$ cat src/rtl/quad_pkg.sv
// Shared types and constants for the quadrature decoder: FSM states,
// direction codes, Gray phases and the transition classifier.
`default_nettype none

package quad_pkg;

  typedef enum logic [0:0] {
    ST_INIT = 1'b0,
    ST_RUN  = 1'b1
  } state_t;

  typedef enum logic [1:0] {
    TR_NONE = 2'd0,
    TR_UP   = 2'd1,
    TR_DN   = 2'd2,
    TR_ERR  = 2'd3
  } trans_t;

  localparam logic DIR_UP = 1'b1;
  localparam logic DIR_DN = 1'b0;

  // Phases are {A,B}; the up sequence visits them in this order.
  localparam logic [1:0] PH_00 = 2'b00;
  localparam logic [1:0] PH_10 = 2'b10;
  localparam logic [1:0] PH_11 = 2'b11;
  localparam logic [1:0] PH_01 = 2'b01;

  function automatic logic [1:0] next_up(input logic [1:0] ph);
    logic [1:0] nxt;
    nxt = PH_00;
    case (ph)
      PH_00:   nxt = PH_10;
      PH_10:   nxt = PH_11;
      PH_11:   nxt = PH_01;
      default: nxt = PH_00;
    endcase
    return nxt;
  endfunction

  function automatic trans_t classify(input logic [1:0] prev, input logic [1:0] cur);
    trans_t t;
    if (prev == cur) begin
      t = TR_NONE;
    end else if ((prev ^ cur) == 2'b11) begin
      t = TR_ERR;
    end else if (next_up(prev) == cur) begin
      t = TR_UP;
    end else begin
      t = TR_DN;
    end
    return t;
  endfunction

endpackage

`default_nettype wire

$ cat src/rtl/quad_decoder_debounce.sv
// One encoder channel: two-flop synchroniser followed by a stability filter
// that accepts a new level only after DEB_CYCLES consecutive differing samples.
`default_nettype none

module debounce #(
  parameter int DEB_CYCLES = 1000
) (
  input  logic clk,
  input  logic reset,
  input  logic raw_i,
  output logic filt_o
);

  localparam logic [15:0] DEB_LAST = 16'(DEB_CYCLES - 1);

  logic        sync1_q;
  logic        sync2_q;
  logic        filt_q;
  logic        filt_d;
  logic [15:0] cnt_q;
  logic [15:0] cnt_d;

  always_comb begin
    filt_d = filt_q;
    cnt_d  = '0;
    if (sync2_q != filt_q) begin
      if (cnt_q == DEB_LAST) begin
        filt_d = sync2_q;
      end else begin
        cnt_d = cnt_q + 16'd1;
      end
    end
  end

  always_ff @(posedge clk or negedge reset) begin
    if (!reset) begin
      sync1_q <= 1'b0;
      sync2_q <= 1'b0;
      filt_q  <= 1'b0;
      cnt_q   <= '0;
    end else begin
      sync1_q <= raw_i;
      sync2_q <= sync1_q;
      filt_q  <= filt_d;
      cnt_q   <= cnt_d;
    end
  end

  assign filt_o = filt_q;

endmodule

`default_nettype wire

$ cat src/rtl/quad_decoder.sv
// Quadrature decoder top: debounced A/B channels, INIT/RUN FSM, x4 Gray-code
// decode into a wrapping position count with step/dir pulses and sticky error.
`default_nettype none

module quad_decoder
  import quad_pkg::*;
#(
  parameter int DEB_CYCLES = 1000,
  parameter int CNT_W      = 4
) (
  input  logic             clk,
  input  logic             reset,
  input  logic             a_in,
  input  logic             b_in,
  input  logic             clr,
  output logic [CNT_W-1:0] q,
  output logic             step,
  output logic             dir,
  output logic             err
);

  // One cycle beyond the filter latency so that prev captures a channel that
  // was already active at reset release before decoding starts.
  localparam logic [16:0] INIT_LAST = 17'(DEB_CYCLES + 2);

  logic             a_filt;
  logic             b_filt;
  logic [1:0]       phase;
  trans_t           trans;

  state_t           state_q;
  logic [16:0]      init_cnt_q;
  logic [1:0]       prev_q;
  logic [CNT_W-1:0] cnt_q;
  logic             step_q;
  logic             dir_q;
  logic             err_q;

  debounce #(.DEB_CYCLES(DEB_CYCLES)) u_deb_a (
    .clk    (clk),
    .reset  (reset),
    .raw_i  (a_in),
    .filt_o (a_filt)
  );

  debounce #(.DEB_CYCLES(DEB_CYCLES)) u_deb_b (
    .clk    (clk),
    .reset  (reset),
    .raw_i  (b_in),
    .filt_o (b_filt)
  );

  assign phase = {a_filt, b_filt};
  assign trans = classify(prev_q, phase);

  always_ff @(posedge clk or negedge reset) begin
    if (!reset) begin
      state_q    <= ST_INIT;
      init_cnt_q <= '0;
      prev_q     <= PH_00;
      cnt_q      <= '0;
      step_q     <= 1'b0;
      dir_q      <= DIR_DN;
      err_q      <= 1'b0;
    end else begin
      prev_q <= phase;
      step_q <= 1'b0;
      case (state_q)
        ST_INIT: begin
          if (init_cnt_q == INIT_LAST) begin
            state_q <= ST_RUN;
          end else begin
            init_cnt_q <= init_cnt_q + 17'd1;
          end
        end
        ST_RUN: begin
          case (trans)
            TR_UP: begin
              cnt_q  <= cnt_q + CNT_W'(1);
              dir_q  <= DIR_UP;
              step_q <= 1'b1;
            end
            TR_DN: begin
              cnt_q  <= cnt_q - CNT_W'(1);
              dir_q  <= DIR_DN;
              step_q <= 1'b1;
            end
            TR_ERR:  err_q <= 1'b1;
            default: ;
          endcase
        end
        default: state_q <= ST_INIT;
      endcase
      // Clear wins over a same-cycle count or error; step/dir still report it.
      if (clr) begin
        cnt_q <= '0;
        err_q <= 1'b0;
      end
    end
  end

  assign q    = cnt_q;
  assign step = step_q;
  assign dir  = dir_q;
  assign err  = err_q;

endmodule

`default_nettype wire
$ cat config.mk
export PLATFORM = ihp-sg13g2
export DESIGN_NAME = quad_decoder
export DESIGN_NICKNAME = d
export VERILOG_FILES = /design/src/rtl/quad_pkg.sv /design/src/rtl/quad_decoder_debounce.sv /design/src/rtl/quad_decoder.sv
export SDC_FILE = /design/constraint.sdc
export NUM_CORES = 1
export LEC_CHECK = 0
export BUFFER_PORTS_ARGS = -buffer_cell sg13g2_buf_2
export CAP_MARGIN = 20
export CORE_MARGIN = 25
export CORE_UTILIZATION = 50
export DETAILED_ROUTE_END_ITERATION = 8
export MAX_ROUTING_LAYER = Metal4
export PLACE_DENSITY = 0.69
export SLEW_MARGIN = 20
export SYNTH_ARGS = -nofsm -noshare
export SYNTH_HDL_FRONTEND = slang
export SYNTH_SLANG_ARGS = --single-unit
$ cat constraint.sdc
create_clock -name clk -period 1.6 [get_ports clk]
set_input_delay 0.08 -clock clk [delete_from_list [all_inputs] [get_ports clk]]
set_output_delay 0.08 -clock clk [all_outputs]
set_load 0.1 [all_outputs]
; ---- After elaboration in Yosys (flattened, before gate mapping)
; Cells that the tools add are included.
[totals]
ff_bits = 65
latch_bits = 0
mem_bits_rw = 0
mem_bits_ro = 0
input_bits = 5
output_inout_bits = 7
wordCells = 69
n_memories = 0
[op_classes]
add_sub_neg = 5
multipliers = 0
div = 0
magnitude_cmp = 0
n_eq_ne = 13
n_shift = 0
n_mux = 21
bitwise_logic = 3
reduce_logical = 12
[ops]
columns = cell, count
row1 = 16-bit two-way mux, 4
row2 = 16-bit by 1-bit adder with 16-bit output (second input constant), 2
row3 = 16-bit by 10-bit equality test with 1-bit output (second input constant), 2
row4 = 17-bit by 1-bit adder with 17-bit output (second input constant), 1
row5 = 17-bit by 10-bit equality test with 1-bit output (second input constant), 1
row6 = 2-bit AND reduction, 6
row7 = 2-bit equality test (second input constant), 5
row8 = 2-bit two-way mux, 5
row9 = 4-bit two-way mux, 2
row10 = 4-bit case mux with 2 select lines, 1
row11 = 1-bit two-way mux, 7
row12 = 2-bit case mux with 3 select lines, 1
row13 = 2-bit nonzero test, 3
row14 = 4-bit by 1-bit adder with 4-bit output (second input constant), 1
row15 = 2-bit equality test, 2
row16 = 4-bit by 1-bit subtractor with 4-bit output (second input constant), 1
row17 = 3-bit nonzero test, 1
row18 = 2-bit by 1-bit equality test with 1-bit output (second input constant), 1
row19 = 2-bit logical NOT, 1
row20 = 1-bit != test, 2
row21 = 1-bit inverter, 2
row22 = 1-bit case mux with 2 select lines, 1
row23 = 2-bit OR reduction, 1
row24 = 2-bit bitwise XOR, 1

; ---- Longest topological paths before layout
; Gate-level depths: netlist (run 1).
[depth]
word_depth = 12
ltp_mapped = 5
depth_no_buf = 4

; ---- Hierarchy
; From an unflattened synthesis (run 1), not the netlist that was laid out.
[unflattened]
hier_cells = 291
hier_area_um2 = 5528.4
[by_module_without_submodules]
columns = mod, n_inst, cells_per_inst, area_per_inst_um2, seq_area_each_um2
row1 = debounce, 2, 88, 1620.3, 930.8
row2 = quad_decoder, 1, 115, 2287.9, 1322.7

; ---- Worst setup path before layout (run 1)
; OpenSTA, ideal clock, no wires.
[synth_path]
path_type = register to register
start = register cnt_q[1], in the netlist q[1]
end = register cnt_q[3], in the netlist q[3]
setup_time_ns = 0.122
t_arrival_ns = 1.035
required_time_ns = 1.478
path_slack_ns = 0.443
path_stages_with_launch = 5
n_path_buf = 0
synth_period_minus_slack_ns = 1.157
cell_sequence = dfrbpq_1 > and3_1 > nand4_1 > o21ai_1 > mux2_1
[synth_via]
elab_chain_cells = 4
elab_cells_between_ends = 5
cone_classes = 2 x add/sub / 3 x mux
[synth_rtl]
columns = element, line
row1 = start: declaration, quad_decoder.sv:34  ; logic [CNT_W-1:0] cnt_q;
row2 = start signal: assignment, quad_decoder.sv:79  ; cnt_q <= cnt_q + CNT_W'(1);
row3 = start signal: assignment, quad_decoder.sv:84  ; cnt_q <= cnt_q - CNT_W'(1);
row4 = 4-bit by 1-bit subtractor with 4-bit output / 4-bit by 1-bit adder with 4-bit output (equally long branches), "quad_decoder.sv:84, quad_decoder.sv:79"
row5 = 4-bit case mux with 2 select lines *, quad_decoder.sv:77  ; case (trans)
row6 = 4-bit two-way mux *, quad_decoder.sv:68  ; case (state_q)
row7 = 4-bit two-way mux *, quad_decoder.sv:95  ; if (clr) begin
; Every way passes the cells marked *; elsewhere a longest branch is shown, timed or not. The select of a mux whose other input is x is not followed.
; A chain may end at the register's enable or synchronous reset.

; ---- Final worst setup path (run 1)
[layout_path]
start = register state_q
end = register init_cnt_q[12]
[layout_via]
elab_chain_cells = 2
[layout_rtl]
columns = element, line
row1 = start: declaration, quad_decoder.sv:31  ; state_t state_q;
row2 = start signal: assignment, quad_decoder.sv:58  ; state_q <= ST_INIT;
row3 = start signal: assignment, quad_decoder.sv:71  ; state_q <= ST_RUN;
row4 = start signal: assignment, quad_decoder.sv:92  ; default: state_q <= ST_INIT;
row5 = 1-bit inverter (no line), --
row6 = 2-bit AND reduction (no line), --
row7 = end signal: assignment, quad_decoder.sv:73  ; init_cnt_q <= init_cnt_q + 17'd1;
row8 = end: declaration, quad_decoder.sv:32  ; logic [16:0] init_cnt_q;
; No other way between the ends.

==> results of run 1 <==
==> power by group <==
group,switching [uW],internal [uW]
registers,9.74,2200
clock network,465,780
logic,36.7,21.3
total,511,3000
==> final timing paths <==
path	start	to	slack, ns	cells past startpoint
min reg2reg	u_deb_a.sync1_q$_DFF_PN0_	u_deb_a.sync2_q$_DFF_PN0_	0.20	0
max reg2reg	state_q$_DFF_PN0_	init_cnt_q[12]$_DFFE_PN0P_	0.32	5
max in group asynchronous	reset	u_deb_a.cnt_q[6]$_DFF_PN0_	0.77	4
min	u_deb_a.sync1_q$_DFF_PN0_	u_deb_a.sync2_q$_DFF_PN0_	0.20	0
min in group asynchronous	reset	u_deb_b.cnt_q[3]$_DFF_PN0_	0.31	2
max	state_q$_DFF_PN0_	init_cnt_q[12]$_DFFE_PN0P_	0.32	5
==> cells in the final DEF (no fill, tap or decap) <==
cell and count:
xor2_1 16, nor2_1 42, buf_8 16, and4_1 2
or2_1 2, buf_2 11, nand4_1 13, nand2b_1 1
nor2b_1 4, nor3_1 5, nor4_1 13, a21o_1 3
nor4_2 1, nand3_1 16, inv_1 24, or4_1 4
nand2_1 17, dfrbpq_1 65, and2_1 5, buf_1 17
nand3b_1 1, and3_1 4, dlygate4sd3_1 4, xnor2_1 36
buf_4 1, a21oi_1 3, o21ai_1 5, mux2_1 7
==> worst max-delay path, stage by stage (launching register included) <==
cell,delay (ns)
dfrbpq_1,0.22
nand3b_1,0.22
nor4_2,0.32
buf_1,0.16
nand4_1,0.14
xnor2_1,0.11
==> per-stage QoR <==
step | hold slack [ns] | cells | setup WS (ns) | total power (uW)
6_report | 0.195 | 338 | 0.321 | 3510
3_3_place_gp | 0.173 | 302 | 0.347 | 2280
3_5_place_dp | 0.173 | 302 | 0.326 | 2290
4_1_cts | 0.196 | 338 | 0.310 | 3540
5_1_grt | 0.185 | 338 | 0.181 | 3630
2_1_floorplan | 0.112 | 279 | 0.443 | 2250
==> routing by layer <==
| metal | vias up | part of all wire, % | routed length (microns) |
|---|---|---|---|
| Metal1 | 1115 | - | - |
| Metal2 | 908 | 55 | 3830 |
| Metal3 | 15 | 44 | 3090 |
| Metal4 | 0 | 1.3 | 89 |
| Metal5 | - | 0 | 0 |
==> registers in the layout, summed over array words and instances (netlist names) <==
register and cells:
u_deb_a.sync2_q 1, u_deb_a.cnt_q 16, u_deb_b.sync1_q 1, err 1, step 1, q 4
u_deb_b.filt_o 1, state_q 1, prev_q 2, u_deb_a.sync1_q 1, init_cnt_q 17, dir 1
u_deb_a.filt_o 1, u_deb_b.cnt_q 16, u_deb_b.sync2_q 1
==> repair_timing <==
item,CTS,global route
hold endpoints to repair,5,0
hold buffers,4,0
gates resized for setup,0,0
==> layout make-up <==
cell class	instances	share of cell area [%]
clock buffer	17	6.35
clock inverter	15	1.32
inverter	9	0.794
multi-input combinational	200	35.3
sequential	65	51.6
timing repair buffer	32	4.68
==> cell families after synthesis <==
group                     Yosys count  share of synthesized area [%]
xor gates and xnor gates           52                           13.9
buffers and inverters              14                           1.57
DFF                                65                           58.5
and+or+nand+nor                   130                           21.7
muxes                               7                           2.33
AOI/OAI and AO/OA                  11                           2.03
==> impl_metrics.env, run 1 <==
export IMPL_drv_fanout=1
export IMPL_synth_fp_nets=284
export IMPL_final_util_pct=58.3
export IMPL_drive_gt1_share_pct=8.58
export IMPL_endpoint_kind="flip-flop"
export IMPL_hold_violations=0
export IMPL_drc=0
export IMPL_final_area_sq_um=6170
export IMPL_grt_busiest_layer="Metal2"
export IMPL_p_per_area_nw_per_um2=570
export IMPL_leakage_uw=0.310
export IMPL_synth_largest_area_cell="dfrbpq_1"
export IMPL_fin_crit_ns=1.28
export IMPL_seq_area_frac_synth_pct=58.5
export IMPL_coreArea_sq_um=10600
export IMPL_yosys_area_top_type_share_pct=58.5
export IMPL_antenna_found_initial=0
export IMPL_synth_cells=279
export IMPL_clock_sinks=65
export IMPL_ys_types=24
export IMPL_grt_use_total_pct=6.23
export IMPL_final_setup_skew_ns=0.00259
export IMPL_relSlewSlack_pct=85.4
export IMPL_place_area_sq_um=5630
export IMPL_synth_cells_most_frequent="65 x dfrbpq_1, 42 x nor2_1, 36 x xnor2_1"
export IMPL_dp_hpwl_microns=4990
export IMPL_grt_pass1_vias=2109
export IMPL_diodes=0
export IMPL_die_w_microns=154
export IMPL_cts_htree_levels=4
export IMPL_path_clk_slew_ns=0.03
export IMPL_critical_path_class="reg -> reg"
export IMPL_max_clock_freq_mhz=782
export IMPL_clockBufferDepth=2
export IMPL_antenna_left=0
export IMPL_maxCapViolCount=0
export IMPL_setup_viol=0
export IMPL_status="complete, but fails checks"
export IMPL_ys_ff_latch=65
export IMPL_gr_usage_metal2_pct=11.7
export IMPL_grt_pass1_wl_microns=12200
export IMPL_gp_congestion=0.610
export IMPL_cts_buffers=17
export IMPL_rsz0062_at_grt="false"
export IMPL_violations="max-fanout violations"
export IMPL_syn_avg_cell_area_sq_um=19.5
export IMPL_setup_tns_final_ns=0
export IMPL_yosysMostFrequentCell="dfrbpq_1"
export IMPL_insertion_delay_ns=0.33
export IMPL_top_level_ports=12
export IMPL_vias_per_cell=6.03
export IMPL_use_metal3_pct=6.84
export IMPL_register_area_sq_um=3180
export IMPL_clockRootBuffer="buf_4"
export IMPL_netlist_area_sq_um=5450
export IMPL_cts_tree="built"
export IMPL_rows=27
export IMPL_multi_input_area_sq_um=2180
export IMPL_grt_util_metal4_pct=0
export IMPL_synth_flop_cell="dfrbpq_1"
export IMPL_peakVddDrop_mv=4.26
export IMPL_drt_iter0_drc=113
export IMPL_finalCritPeriodShare_pct=80.0
export IMPL_overflow=0
export IMPL_vias=2038
export IMPL_start_util_pct=51.5
export IMPL_taps=0
export IMPL_startpoint_type="flip-flop"
export IMPL_worstPathArrival_ns=1.49
export IMPL_drv_slew=0
export IMPL_routed_wirelength_microns=7000
export IMPL_synth_warnings=1
export IMPL_worst_pin_slew_ns=0.365
export IMPL_synth_top_cells_by_area="dfrbpq_1 58%, xnor2_1 9.6%, nor2_1 5.6%, xor2_1 4.3%, nand3_1 2.7%"
export IMPL_cp_data_required_time_ns=1.81
export IMPL_post_drt_wl_per_cell_microns=20.7
export IMPL_die_area_sq_um=23800
export IMPL_cts_setup_buffers=0
export IMPL_synthToLayoutAreaGrowth_pct=13.3
export IMPL_hold_class="reg -> reg"
export IMPL_crit_fanout=7
export IMPL_grt_max_degree=17
export IMPL_die_h_microns=154
export IMPL_fillers=535
export IMPL_nets=330
export IMPL_firstDrtPassIters=4
export IMPL_numPortBuffers=11
Note: power is estimated with default switching activity, not from simulation.
==> run 2: changes to the inputs <==
clock period = 1.3 ns   (was 1.6 ns; I/O delays follow)
==> impl_metrics.env, run 2 (synthesis gave the netlist of run 1 again) <==
export IMPL_dr_max_layer_used="Metal4"
export IMPL_cts_setup_buffers=0
export IMPL_layout_common_cells="65 x dfrbpq_1, 42 x nor2_1, 36 x xnor2_1"
export IMPL_path_clk_slew_ns=0.03
export IMPL_vias_per_cell=5.97
export IMPL_coreArea_sq_um=10600
export IMPL_hold_violations=0
export IMPL_top_level_ports=12
export IMPL_status="complete, but fails checks"
export IMPL_reg2reg_slack_ns=0.15
export IMPL_clockRootBuffer="buf_4"
export IMPL_final_util_pct=59.0
export IMPL_diodes=0
export IMPL_antenna_left=0
export IMPL_maxCapViolCount=0
export IMPL_worst_pin_slew_ns=0.295
export IMPL_grt_pass1_wl_microns=11900
export IMPL_dp_cells=314
export IMPL_drv_slew=0
export IMPL_relSlewSlack_pct=88.2
export IMPL_die_area_sq_um=23800
export IMPL_cts_tree="built"
export IMPL_die_w_microns=154
export IMPL_drive_gt1_share_pct=8.60
export IMPL_start_util_pct=51.5
export IMPL_clockBufferDepth=2
export IMPL_stdcell_count=349
export IMPL_routed_wirelength_microns=7050
export IMPL_largest_reg_flops=17
export IMPL_crit_fanout=6
export IMPL_largestRegisters="init_cnt_q x17, u_deb_a.cnt_q x16, u_deb_b.cnt_q x16"
export IMPL_metal3_length_microns=3070
export IMPL_gp_congestion=0.610
export IMPL_drv_fanout=1
export IMPL_taps=0
export IMPL_leakage_uw=0.305
export IMPL_drt_iter0_drc=129
export IMPL_synthToLayoutAreaGrowth_pct=14.7
export IMPL_metal4_length_microns=79
export IMPL_final_setup_skew_ns=0.00391
export IMPL_grt_max_degree=17
export IMPL_top_register="init_cnt_q"
export IMPL_cts_htree_levels=4
export IMPL_fin_crit_ns=1.15
export IMPL_grt_use_total_pct=6.22
export IMPL_vias=2083
export IMPL_mostFrequentLayoutCell="dfrbpq_1"
export IMPL_startpoint_type="flip-flop"
export IMPL_drc=0
export IMPL_rsz0062_at_grt="false"
export IMPL_critical_path_class="reg -> reg"
export IMPL_setup_tns_final_ns=0
export IMPL_cp_data_required_time_ns=1.52
export IMPL_violations="max-fanout violations"
export IMPL_wl_metal2_microns=3910
export IMPL_max_clock_freq_mhz=867
export IMPL_clock_sinks=65
export IMPL_hold_ws_ns=0.117
export IMPL_die_h_microns=154
export IMPL_antenna_found_initial=0
export IMPL_post_drt_wl_per_cell_microns=20.2
export IMPL_grt_pass1_vias=2098
export IMPL_numPortBuffers=11
export IMPL_finalCritPeriodShare_pct=88.7
export IMPL_insertion_delay_ns=0.34
export IMPL_nets=341
export IMPL_peakVddDrop_mv=6.12
export IMPL_hold_class="in -> async"
export IMPL_firstDrtPassIters=4
export IMPL_dp_hpwl_microns=5160
export IMPL_rows=27
export IMPL_overflow=0
export IMPL_cts_buffers=17
export IMPL_p_per_area_nw_per_um2=692
export IMPL_endpoint_kind="flip-flop"
export IMPL_cts_resized=0
export IMPL_setup_viol=0
export IMPL_worstPathArrival_ns=1.37
run 2: area by class of cell:
class / count / area, sq um
clock buffer: 17 / 392
timing repair buffer: 43 / 361
inverter: 9 / 49.0
fill: 541 / 4340
multi-input combinational: 200 / 2180
sequential: 65 / 3180
clock inverter: 15 / 81.6
run 2: metal layers:
layer	GRT usage [%]	vias to the layer above
Metal5	-	-
Metal3	6.73	26
Metal4	0	0
Metal2	11.8	920
Metal1	-	1137
run 2: final timing paths:
kind / start / to / cells after the start
worst min-delay path: reset / q[3]$_DFFE_PN0P_ / 2
worst min register to register: u_deb_b.sync1_q$_DFF_PN0_ / u_deb_b.sync2_q$_DFF_PN0_ / 0
min in group clk: a_in / u_deb_a.sync1_q$_DFF_PN0_ / 2
max in group asynchronous: reset / init_cnt_q[16]$_DFFE_PN0P_ / 3
worst max register to register: init_cnt_q[5]$_DFFE_PN0P_ / init_cnt_q[11]$_DFFE_PN0P_ / 5
worst max-delay path: init_cnt_q[5]$_DFFE_PN0P_ / init_cnt_q[11]$_DFFE_PN0P_ / 5
run 2: timing repair:
action | in CTS | in global routing
hold buffers | 3 | 0
endpoints found under the hold margin | 4 | 0
endpoints found under the setup margin | 0 | 0
run 2: where the power goes:
group / switching, uW / internal [uW]
sequential: 11.9 / 2710
combinational: 45.3 / 27.5
clock: 563 / 961
total: 620 / 3700
run 2: stage by stage:
step / area [sq um] / worst slack, ns / total power (uW)
6_report: 6240 / 0.146 / 4320
5_1_grt: 6240 / 0.00241 / 4460
4_1_cts: 6240 / 0.143 / 4350
3_5_place_dp: 5720 / 0.161 / 2820
3_3_place_gp: 5720 / 0.190 / 2820
2_1_floorplan: 5450 / 0.143 / 2770
run 2: worst max-delay path: stages, from the launching register on:
cell and delay [ns]:
dfrbpq_1 0.21, nand3_1 0.15, nor4_2 0.29, buf_1 0.17, nand3_1 0.11, xnor2_1 0.10
==> run 3: changes to the inputs <==
CTS_BUF_LIST = sg13g2_buf_2   (was default)
==> impl_metrics.env, run 3 (synthesis gave the netlist of run 1 again) <==
export IMPL_synthToLayoutAreaGrowth_pct=10.5
export IMPL_relSlewSlack_pct=89.2
export IMPL_setup_viol=0
export IMPL_numPortBuffers=11
export IMPL_gp_congestion=0.610
export IMPL_grt_max_degree=17
export IMPL_hold_class="in -> async"
export IMPL_hold_violations=0
export IMPL_cp_data_required_time_ns=1.51
export IMPL_grt_pass1_wl_microns=11700
export IMPL_routed_wirelength_microns=6960
export IMPL_path_clk_slew_ns=0.06
export IMPL_cp_common_cell="nand3_1"
export IMPL_insertion_delay_ns=0.32
export IMPL_slowest_stage="nor4_2"
export IMPL_rows=27
export IMPL_endpoint_kind="flip-flop"
export IMPL_peakVddDrop_mv=4.70
export IMPL_crit_fanout=6
export IMPL_drv_slew=0
export IMPL_drt_iter0_drc=135
export IMPL_antenna_found_initial=0
export IMPL_die_w_microns=154
export IMPL_drv_fanout=1
export IMPL_finalCritPeriodShare_pct=89.7
export IMPL_coreArea_sq_um=10600
export IMPL_die_h_microns=154
export IMPL_cts_tree="built"
export IMPL_drive_gt1_share_pct=8.88
export IMPL_rsz0062_at_grt="false"
export IMPL_pre_cts_slack_ns=0.161
export IMPL_final_util_pct=56.9
export IMPL_final_setup_skew_ns=0.00777
export IMPL_crit_path_max_incr_delay_ns=0.29
export IMPL_taps=0
export IMPL_startpoint_type="flip-flop"
export IMPL_diodes=0
export IMPL_grt_pass1_vias=2080
export IMPL_layout_common_cells="65 x dfrbpq_1, 42 x nor2_1, 36 x xnor2_1"
export IMPL_mostFrequentLayoutCell="dfrbpq_1"
export IMPL_overflow=0
export IMPL_dp_hpwl_microns=5160
export IMPL_vias_per_cell=5.88
export IMPL_vias=2052
export IMPL_start_util_pct=51.5
export IMPL_clock_sinks=65
export IMPL_nets=341
export IMPL_largestRegisters="init_cnt_q x17, u_deb_a.cnt_q x16, u_deb_b.cnt_q x16"
export IMPL_r2r_end="init_cnt_q[11]$_DFFE_PN0P_"
export IMPL_grt_use_total_pct=6.00
export IMPL_antenna_left=0
export IMPL_drc=0
export IMPL_clockRootBuffer="buf_2"
export IMPL_setup_tns_final_ns=0
export IMPL_top_level_ports=12
export IMPL_largest_reg_flops=17
export IMPL_worstPathArrival_ns=1.37
export IMPL_p_per_area_nw_per_um2=584
export IMPL_cts_htree_levels=4
export IMPL_cp_cell_sequence="nand3_1, nor4_2, buf_1, nand3_1, xnor2_1"
export IMPL_maxCapViolCount=0
export IMPL_cts_setup_buffers=0
export IMPL_post_drt_wl_per_cell_microns=19.9
export IMPL_r2r_start="init_cnt_q[5]$_DFFE_PN0P_"
export IMPL_critical_path_class="reg -> reg"
export IMPL_firstDrtPassIters=4
export IMPL_status="complete, but fails checks"
export IMPL_fin_crit_ns=1.17
export IMPL_reg2regPathDepth=5
export IMPL_clockBufferDepth=2
export IMPL_reg2reg_slack_ns=0.13
export IMPL_cts_buffers=17
export IMPL_top_register="init_cnt_q"
export IMPL_setup_ws_ns=0.134
export IMPL_leakage_uw=0.311
export IMPL_die_area_sq_um=23800
export IMPL_violations="max-fanout violations"
export IMPL_worst_pin_slew_ns=0.271
export IMPL_max_clock_freq_mhz=857
-- run 3: cell count changes in the layout (fill, tap and decap cells not counted) --
cell,before,now
buf_4,1,0
nor4_2,1,2
buf_2,12,29
buf_8,16,0
nor4_1,13,12
-- run 3: through the flow --
stage	instance area [sq um]	std cells	total power, uW	hold WS (ns)
after global routing	6020	349	3630	0.0942
after detailed placement	5720	314	2820	0.158
after global placement	5720	314	2820	0.157
after floorplan	5450	279	2770	0.0972
after CTS	6010	349	3530	0.120
final	6020	349	3510	0.130
-- run 3: power breakdown --
group | switching [uW] | internal, uW
Sequential | 12.2 | 2690
Combinational | 45.6 | 27.5
Clock | 445 | 288
Total | 503 | 3010
-- run 3: worst max-delay path by stage --
stage	slack, ns	end	cells past startpoint	from
5_1_grt	0.008	init_cnt_q[11]$_DFFE_PN0P_	5	init_cnt_q[5]$_DFFE_PN0P_
3_3_place_gp	0.19	u_deb_a.cnt_q[9]$_DFF_PN0_	6	u_deb_a.cnt_q[3]$_DFF_PN0_
4_1_cts	0.14	init_cnt_q[11]$_DFFE_PN0P_	5	init_cnt_q[5]$_DFFE_PN0P_
6_report	0.13	init_cnt_q[11]$_DFFE_PN0P_	5	init_cnt_q[5]$_DFFE_PN0P_
2_1_floorplan	0.14	q[3]$_DFFE_PN0P_	4	q[1]$_DFFE_PN0P_
3_5_place_dp	0.16	init_cnt_q[11]$_DFFE_PN0P_	5	init_cnt_q[6]$_DFFE_PN0P_
-- run 3: area by class of cell --
cell class                      instances  area, sq um
Fill cell                             562         4570
Sequential cell                        65         3180
Clock inverter                         15         81.6
Inverter                                9         49.0
Clock buffer                           17          154
Multi-Input combinational cell        200         2190
Timing Repair Buffer                   43          361
-- run 3: critical path: cells and delay by family, from the launching register on --
family	cells	cell delay [ns]
buffers and inverters	1	0.17
flip-flops	1	0.23
XOR/XNOR	1	0.10
AND/OR/NAND/NOR	3	0.55
-- run 3: per-layer routing --
metal   vias up  wire length [microns]  GRT usage, %
Metal1     1131                      -             -
Metal4        0                    108             0
Metal5        -                      0             -
Metal2      889                   3790          11.2
Metal3       32                   3060          6.63
-- run 3: repair_timing --
action / 4_1_cts / 5_1_grt
gates resized for setup: 0 / 1
hold buffers: 3 / 0
setup endpoints to repair: 0 / 1
endpoints found under the hold margin: 4 / 0
